==> config.mk <==
export PLATFORM = asap7
export DESIGN_NAME = digit_entry_buffer_flat
export DESIGN_NICKNAME = d
export VERILOG_FILES = /design/src/rtl/digit_entry_buffer_if.sv /design/src/rtl/digit_entry_buffer.sv /design/src/flat_wrapper.sv
export SDC_FILE = /design/constraint.sdc
export NUM_CORES = 1
export LEC_CHECK = 0
export ABC_AREA = 0
export BUFFER_PORTS_ARGS = -buffer_cell BUFx3_ASAP7_75t_R
export CORE_MARGIN = 1
export CORE_UTILIZATION = 54
export CORNER = BC
export DETAILED_ROUTE_END_ITERATION = 10
export MAX_ROUTING_LAYER = M5
export PLACE_DENSITY = 0.89
export SYNTH_ARGS = -nofsm -noshare
export SYNTH_HDL_FRONTEND = slang
export SYNTH_SLANG_ARGS = --single-unit
==> constraint.sdc <==
# times in ps, capacitances in fF
create_clock -name clock -period 270 [get_ports clock]
set_input_delay 54 -clock clock [delete_from_list [all_inputs] [get_ports clock]]
set_output_delay 54 -clock clock [all_outputs]
set_load 0.5 [all_outputs]
==> src/rtl/digit_entry_buffer_if.sv <==
// Command and operand bus of the calculator digit-entry buffer.
// The keypad/ALU controller is the master and the buffer is the slave.
interface digit_entry_buffer_if #(
  parameter int NUM_DIGITS = 10,
  parameter int DIGIT_W    = 4
);
  localparam int CNT_W  = $clog2(NUM_DIGITS + 1);
  localparam int DATA_W = NUM_DIGITS * DIGIT_W;

  logic               digit_vld;
  logic [DIGIT_W-1:0] digit_in;
  logic               bksp;
  logic               clr;
  logic               neg;
  logic               load;
  logic [DATA_W-1:0]  load_data;
  logic               load_sign;
  logic [DATA_W-1:0]  digits;
  logic [CNT_W-1:0]   count;
  logic               sign;
  logic               empty;
  logic               full;
  logic               is_result;
  logic               reject;

  modport master (
    output digit_vld, digit_in, bksp, clr, neg, load, load_data, load_sign,
    input  digits, count, sign, empty, full, is_result, reject
  );

  modport slave (
    input  digit_vld, digit_in, bksp, clr, neg, load, load_data, load_sign,
    output digits, count, sign, empty, full, is_result, reject
  );
endinterface

==> src/rtl/digit_entry_buffer.sv <==
// Operand-entry buffer: keypad digits shift in at slot 0, with backspace, clear,
// sign toggle and result preload. A result is replaced by the next digit typed.
module digit_entry_buffer #(
  parameter int NUM_DIGITS = 10,
  parameter int DIGIT_W    = 4,
  parameter int RADIX      = 16
) (
  input logic                 clock,
  input logic                 reset,
  digit_entry_buffer_if.slave bus
);
  localparam int CNT_W  = $clog2(NUM_DIGITS + 1);
  localparam int DATA_W = NUM_DIGITS * DIGIT_W;
  localparam logic [CNT_W-1:0] FULL_CNT = CNT_W'(NUM_DIGITS);

  typedef enum logic [1:0] {
    ST_EMPTY  = 2'd0,
    ST_ENTRY  = 2'd1,
    ST_RESULT = 2'd2
  } state_t;

  state_t             state_r;
  logic [DATA_W-1:0]  digits_r;
  logic [CNT_W-1:0]   count_r;
  logic               sign_r;
  logic               reject_r;

  logic               digit_ok_s;
  logic               digit_zero_s;
  logic               full_s;
  logic [DATA_W-1:0]  shift_up_s;
  logic [DATA_W-1:0]  shift_down_s;
  logic [DATA_W-1:0]  fresh_digit_s;
  logic [CNT_W-1:0]   load_cnt_s;

  // Number of significant digits in a preloaded result: highest nonzero slot + 1.
  function automatic logic [CNT_W-1:0] msd_count(input logic [DATA_W-1:0] d);
    logic [CNT_W-1:0] c;
    c = '0;
    for (int i = 0; i < NUM_DIGITS; i++) begin
      if (d[i*DIGIT_W +: DIGIT_W] != '0) begin
        c = CNT_W'(i + 1);
      end else begin
        c = c;
      end
    end
    return c;
  endfunction

  // Candidate operand values and decode of the incoming digit.
  always_comb begin
    digit_ok_s    = (int'(bus.digit_in) < RADIX);
    digit_zero_s  = (bus.digit_in == '0);
    full_s        = (count_r == FULL_CNT);
    shift_up_s    = {digits_r[DATA_W-DIGIT_W-1:0], bus.digit_in};
    shift_down_s  = {{DIGIT_W{1'b0}}, digits_r[DATA_W-1:DIGIT_W]};
    fresh_digit_s = {{(DATA_W-DIGIT_W){1'b0}}, bus.digit_in};
    load_cnt_s    = msd_count(bus.load_data);
  end

  // Entry state machine; priority clr > load > bksp > digit_vld > neg.
  always_ff @(posedge clock or negedge reset) begin
    if (!reset) begin
      state_r  <= ST_EMPTY;
      digits_r <= '0;
      count_r  <= '0;
      sign_r   <= 1'b0;
      reject_r <= 1'b0;
    end else begin
      reject_r <= 1'b0;
      if (bus.clr) begin
        state_r  <= ST_EMPTY;
        digits_r <= '0;
        count_r  <= '0;
        sign_r   <= 1'b0;
      end else if (bus.load) begin
        state_r  <= ST_RESULT;
        digits_r <= bus.load_data;
        count_r  <= load_cnt_s;
        sign_r   <= bus.load_sign;
      end else if (bus.bksp) begin
        case (state_r)
          ST_EMPTY: begin
            reject_r <= 1'b1;
          end
          ST_ENTRY: begin
            digits_r <= shift_down_s;
            count_r  <= count_r - CNT_W'(1);
            if (count_r == CNT_W'(1)) begin
              state_r <= ST_EMPTY;
              sign_r  <= 1'b0;
            end else begin
              state_r <= ST_ENTRY;
            end
          end
          ST_RESULT: begin
            state_r  <= ST_EMPTY;
            digits_r <= '0;
            count_r  <= '0;
            sign_r   <= 1'b0;
          end
          default: begin
            state_r  <= ST_EMPTY;
            digits_r <= '0;
            count_r  <= '0;
            sign_r   <= 1'b0;
          end
        endcase
      end else if (bus.digit_vld) begin
        if (!digit_ok_s) begin
          reject_r <= 1'b1;
        end else begin
          case (state_r)
            ST_RESULT: begin
              // Result is discarded; the digit then enters an empty buffer.
              sign_r <= 1'b0;
              if (digit_zero_s) begin
                state_r  <= ST_EMPTY;
                digits_r <= '0;
                count_r  <= '0;
              end else begin
                state_r  <= ST_ENTRY;
                digits_r <= fresh_digit_s;
                count_r  <= CNT_W'(1);
              end
            end
            ST_EMPTY: begin
              if (digit_zero_s) begin
                state_r <= ST_EMPTY;
              end else begin
                state_r  <= ST_ENTRY;
                digits_r <= fresh_digit_s;
                count_r  <= CNT_W'(1);
              end
            end
            ST_ENTRY: begin
              if (full_s) begin
                reject_r <= 1'b1;
              end else begin
                digits_r <= shift_up_s;
                count_r  <= count_r + CNT_W'(1);
              end
            end
            default: begin
              state_r  <= ST_EMPTY;
              digits_r <= '0;
              count_r  <= '0;
              sign_r   <= 1'b0;
            end
          endcase
        end
      end else if (bus.neg) begin
        if (state_r != ST_EMPTY) begin
          sign_r <= ~sign_r;
        end else begin
          sign_r <= 1'b0;
        end
      end else begin
        state_r <= state_r;
      end
    end
  end

  assign bus.digits    = digits_r;
  assign bus.count     = count_r;
  assign bus.sign      = sign_r;
  assign bus.reject    = reject_r;
  assign bus.empty     = (count_r == '0);
  assign bus.full      = (count_r == FULL_CNT);
  assign bus.is_result = (state_r == ST_RESULT);
endmodule

==> src/flat_wrapper.sv <==
// flat-port wrapper written by rule: the top's interface ports become plain ports
module digit_entry_buffer_flat 
#(
  parameter int NUM_DIGITS = 10,
  parameter int DIGIT_W    = 4,
  parameter int RADIX      = 16
)
  (clock, reset, bus_digit_vld, bus_digit_in, bus_bksp, bus_clr, bus_neg, bus_load, bus_load_data, bus_load_sign, bus_digits, bus_count, bus_sign, bus_empty, bus_full, bus_is_result, bus_reject);
  digit_entry_buffer_if #(.NUM_DIGITS(NUM_DIGITS), .DIGIT_W(DIGIT_W)) bus_i ();
  input logic clock;
  input logic reset;
  input wire logic [$bits(bus_i.digit_vld)-1:0] bus_digit_vld;
  input wire logic [$bits(bus_i.digit_in)-1:0] bus_digit_in;
  input wire logic [$bits(bus_i.bksp)-1:0] bus_bksp;
  input wire logic [$bits(bus_i.clr)-1:0] bus_clr;
  input wire logic [$bits(bus_i.neg)-1:0] bus_neg;
  input wire logic [$bits(bus_i.load)-1:0] bus_load;
  input wire logic [$bits(bus_i.load_data)-1:0] bus_load_data;
  input wire logic [$bits(bus_i.load_sign)-1:0] bus_load_sign;
  output wire logic [$bits(bus_i.digits)-1:0] bus_digits;
  output wire logic [$bits(bus_i.count)-1:0] bus_count;
  output wire logic [$bits(bus_i.sign)-1:0] bus_sign;
  output wire logic [$bits(bus_i.empty)-1:0] bus_empty;
  output wire logic [$bits(bus_i.full)-1:0] bus_full;
  output wire logic [$bits(bus_i.is_result)-1:0] bus_is_result;
  output wire logic [$bits(bus_i.reject)-1:0] bus_reject;
  assign bus_i.digit_vld = bus_digit_vld;
  assign bus_i.digit_in = bus_digit_in;
  assign bus_i.bksp = bus_bksp;
  assign bus_i.clr = bus_clr;
  assign bus_i.neg = bus_neg;
  assign bus_i.load = bus_load;
  assign bus_i.load_data = bus_load_data;
  assign bus_i.load_sign = bus_load_sign;
  assign bus_digits = bus_i.digits;
  assign bus_count = bus_i.count;
  assign bus_sign = bus_i.sign;
  assign bus_empty = bus_i.empty;
  assign bus_full = bus_i.full;
  assign bus_is_result = bus_i.is_result;
  assign bus_reject = bus_i.reject;
  digit_entry_buffer #(.NUM_DIGITS(NUM_DIGITS), .DIGIT_W(DIGIT_W), .RADIX(RADIX)) u_core (.clock(clock), .reset(reset), .bus(bus_i));
endmodule
[Word level (Yosys, flattened, before mapping)]
Index checks and enable logic that the tools add are counted.
Storage, ports and cells
  bits of input ports: 52
  output and inout bits: 49
  register bits after elaboration: 48
  logic and storage cells: 91
Operators by class
  add/sub/neg operators: 2
  muxes and demuxes: 52
  equal/unequal tests: 10
  bitwise operators: 1
  reduce and logical (&&, ||, !) cells: 21
Operators by type and width (count)
  40-bit 2-to-1 mux: 6
  40-bit case mux with 3 select lines: 1
  40-bit case mux with 2 select lines: 1
  4-bit 2-to-1 mux: 16
  4-bit nonzero test: 11
  1-bit 2-to-1 mux: 19
  4-bit != test, second input constant: 3
  4-bit case mux with 3 select lines: 1
  4-bit zero test: 2
  2-bit 2-to-1 mux: 4
  2-bit case mux with 2 select lines: 2
  4-bit case mux with 2 select lines: 1
  4-bit AND reduction: 2
  5-bit by 2-bit != test with 1-bit output, second input constant: 1
  5-bit by 4-bit != test with 1-bit output, second input constant: 1
  5-bit != test, second input constant: 1
  5-bit nonzero test: 1
  4-bit by 1-bit adder with 4-bit output, second input constant: 1
  4-bit by 1-bit equality test with 1-bit output, second input constant: 1
  4-bit equality test, second input constant: 1
  2-bit OR reduction: 2
  4-bit by 1-bit subtractor with 4-bit output, second input constant: 1
  3-bit AND reduction: 1
  2-bit by 1-bit equality test with 1-bit output, second input constant: 1
  other kinds (5): 5

[Logic depth before layout (Yosys ltp)]
  depth in word-level cells: 13
  depth in mapped cells: 9
  depth with buffers taken out: 5

[Least setup slack after synthesis]
OpenSTA, ideal clock, no wires.
  path kind: input to register
  start point: in bus_load
  end point: reg u_core.digits_r[22] (netlist: u_core.bus.digits[22])
  cell stages on the path: 7
  slack: 41.5 ps
  buffers on the path: 2
  arrival: 213.8 ps
  required time: 255.3 ps
  cell sequence: BUFx3 -> NOR2x2 -> AND4x2 -> AOI221x1 -> BUFx3 -> NAND2x1 -> OA21x2
On the way
  longest elaborated chain between the ends: 2
  elaborated cells between the ends (all ways): 7
  those cells by class: eq/ne (3); mux (2); reduce/logical (2)
RTL lines
  from (decl): RTL line flat_wrapper.sv:17  | input wire logic [$bits(bus_i.load)-1:0] bus_load;
  5-bit != test (no line), or another cell as far along
  4-bit AND reduction (no line) / 40-bit 2-to-1 mux (equally long branches)
  to (signal assigned): RTL line digit_entry_buffer.sv:78  | digits_r <= bus.load_data;
  to (signal assigned): RTL line digit_entry_buffer.sv:87  | digits_r <= shift_down_s;
  to (signal assigned): RTL line digit_entry_buffer.sv:123  | digits_r <= fresh_digit_s;
  to (decl): RTL line digit_entry_buffer.sv:23  | logic [DATA_W-1:0] digits_r;
Several ways; a longest one is shown, not always the timed one.
A chain may end at the register's enable or synchronous reset.

[Worst setup path in the final report]
  start point: reg u_core.state_r[0]
  end point: reg u_core.digits_r[21] (netlist: u_core.bus.digits[21])
On the way
  longest elaborated chain between the ends: 6
  elaborated cells between the ends (all ways): 13
  those cells by class: eq/ne (5); mux (6); reduce/logical (2)
RTL lines
  from (decl): RTL line digit_entry_buffer.sv:22  | state_t state_r;
  from (signal assigned): RTL line digit_entry_buffer.sv:159  | state_r <= state_r;
  2-bit by 1-bit equality test with 1-bit output, or another cell as far along: RTL line digit_entry_buffer.sv:82, digit_entry_buffer.sv:113
  40-bit case mux with 3 select lines: RTL line digit_entry_buffer.sv:113  | case (state_r)
  40-bit 2-to-1 mux: RTL line digit_entry_buffer.sv:109  | end else if (bus.digit_vld) begin
  40-bit 2-to-1 mux: RTL line digit_entry_buffer.sv:81  | end else if (bus.bksp) begin
  40-bit 2-to-1 mux: RTL line digit_entry_buffer.sv:76  | end else if (bus.load) begin
  40-bit 2-to-1 mux: RTL line digit_entry_buffer.sv:71  | if (bus.clr) begin
Several ways; a longest one is shown, not always the timed one. The select of a mux whose other input is x is not followed.

==> impl_metrics.json <==
{
  "status": "complete, no violations",
  "clk_pin_slew_ps": 30,
  "antennaDiodeCount": 0,
  "grt.overflow.total": 0,
  "route.detailed.drc": 0,
  "cts_made_buffers": 5,
  "ys_warn_count": 1,
  "crit_required_ps": 298,
  "io_buffers": 100,
  "wl_m2_um": 420,
  "ctsResizeCount": 0,
  "ys.flop_type": "DFFASRHQNx1",
  "max_freq_mhz": 3720,
  "synth_cell_types": 35,
  "synth_area_per_cell_um2": 0.129,
  "place_ws_ps": 19.1,
  "crit_arrival_ps": 297,
  "htree_levels": 2,
  "gp_congestion": 0.614,
  "crit_path_max_fanout": 52,
  "drv_cap": 0,
  "synth_seq_cells": 48,
  "syn-instance-count": 377,
  "core_area_um2": 86.8,
  "finalCritPeriodShare_pct": 99.7,
  "ys_seq_area_share_pct": 37.4,
  "die_w_um": 11.5,
  "dr_wl_m4_um": 163,
  "rsz0062_at_grt": "false",
  "finalHoldViolCount": 0,
  "critPathCaptureType": "flip-flop",
  "dp_cells": 574,
  "die-area_um2": 132,
  "critPathKind": "flip-flop to flip-flop",
  "peakVddDrop_uv": 3430,
  "grt_pass1_wl_um": 1950,
  "fin_nets": 565,
  "ys_async_sr_fraction_pct": 100,
  "drt_iter0_drc": 152,
  "nFillCells": 482,
  "rows": 34,
  "hp-class": "input pin to async pin",
  "drive_gt1_share_pct": 40.7,
  "cts_post_setup_buffers_inserted": 0,
  "setup_viol": 0,
  "instances_no_fill": 582,
  "cts_buffer_depth": 2,
  "slew_headroom_pct": 59.9,
  "drt-vias-per-instance": 7.38,
  "wl_m3_um": 616,
  "synth_area_leader_cell": "DFFASRHQNx1",
  "layout_common_cells": "BUFx3, INVx1, DFFASRHQNx1, TIEHIx1, OA21x2",
  "ant_nets": 0,
  "grt_max_degree": 53,
  "dp_hpwl_um": 967,
  "clock-skew-final_ps": 4.08,
  "start_util_pct": 56.1,
  "period_minus_slack_ps": 269,
  "fin_hold_ws_ps": 21.5,
  "synthToLayoutAreaGrowth_pct": 25.3,
  "io_pins": 101,
  "setup_tns_ps": 0,
  "dr.pass1.iters": 4,
  "tightest_slew_ps": 128,
  "finalMaxSlewViolations": 0,
  "wire_per_inst_um": 2.13,
  "cts_hold_buf": 0,
  "die_y_um": 11.5,
  "grt_usage_pct": 14.7,
  "yosysTopAreaCellShare_pct": 37.4,
  "yosys-top-cells-area": "DFFASRHQNx1, OA21x2, OA222x2",
  "wl_um": 1240,
  "p_leak_nw": 30.7,
  "numClockSinks": 48,
  "insertion_delay_ps": 41,
  "cp-start-kind": "flip-flop",
  "first_global_vias": 3931,
  "cts_root_buf": "BUFx2",
  "netlist_area_um2": 48.6,
  "vias": 4296,
  "cts_tree": "done",
  "final_common_cell": "BUFx3",
  "p_per_area_nw_per_um2": 10300,
  "finalWorstSetupSlack_ps": 0.829
}
power breakdown:
group	internal, W	switching, W	total [W]	leakage [nW]
logic	0.000132	0.000112	0.000244	25.0
clock network	0.0000513	0.0000816	0.000133	0.457
registers	0.000224	0.0000296	0.000253	5.24
worst max-delay path: stages (launching register included):
cell,delay [ps]
DFFASRHQNx1,64
INVx1,26
AND4x2,39
AOI221x1,22
BUFx6f,26
NAND2x1,27
OA21x2,19
flip-flops by register name, summed over array words and instances, names as in the netlist:
name               count
u_core.bus.count       4
u_core.bus.digits     40
u_core.bus.reject      1
u_core.bus.sign        1
u_core.state_r         2
synthesized netlist by cell type (all sizes together) (2+ instances only):
library cell / instances
INV: 79
DFFASRHQN: 48
OA21: 46
NAND2: 33
BUF: 28
OA222: 23
AO21: 21
NOR2: 20
AO221: 15
OR4: 15
AND4: 8
AND2: 6
AND3: 6
AO222: 4
OR3: 3
AO32: 2
AOI21: 2
AOI221: 2
OA211: 2
OR2: 2
OR5: 2
XNOR2: 2
final cells by class:
class	count	area, um^2	share of cell area, %
Multi-Input combinational cell	221	24.7	40.6
Sequential cell	48	18.2	29.9
Timing Repair Buffer	110	9.74	16.0
Clock buffer	8	0.685	1.12
Inverter	79	3.50	5.74
Tie cell	48	2.10	3.44
Tap cell	68	1.98	3.25
logic make-up (layout without fill, tap and decap cells):
group           after synthesis  after routing  share of synthesized area [%]
compound gates              123            123                           31.8
flops                        48             48                           37.4
buf+inv                     107            197                           11.6
other cells                   1             48                         0.0900
xor+xnor                      2              2                          0.660
simple gates                 96             96                           18.4
stage by stage:
stage               util, %  cell area [um^2]  total power [W]
detailed placement     69.5              60.3         0.000500
global route           70.3              60.9         0.000649
floorplan                 -              50.7         0.000408
global placement       69.5              60.3         0.000497
CTS                    70.3              60.9         0.000628
finish                 70.3              60.9         0.000630
per-layer routing:
metal | up-vias | track usage [%] | share of wire (%)
M1 | 1557 | - | -
M2 | 2268 | 26.9 | 34
M3 | 422 | 22.9 | 50
M4 | 49 | 2.61 | 13
M5 | 0 | 2.64 | 3.3
M6 | 0 | - | 0
M7 | - | - | 0
worst paths after layout:
kind                                         from                    end  slack [ps]  cells after the start
worst max register to register  u_core.state_r[0]  u_core.bus.digits[21]         0.8                      6
worst max-delay path            u_core.state_r[0]  u_core.bus.digits[21]         0.8                      6
min in group clock                  bus_digit_vld      u_core.bus.reject          26                      2
worst min-delay path                        reset  u_core.bus.digits[25]          21                      1
max in group asynchronous                   reset    u_core.bus.count[0]         218                      1
worst min register to register    u_core.bus.sign        u_core.bus.sign          43                      1
Note: power is estimated with default switching activity, not from simulation.
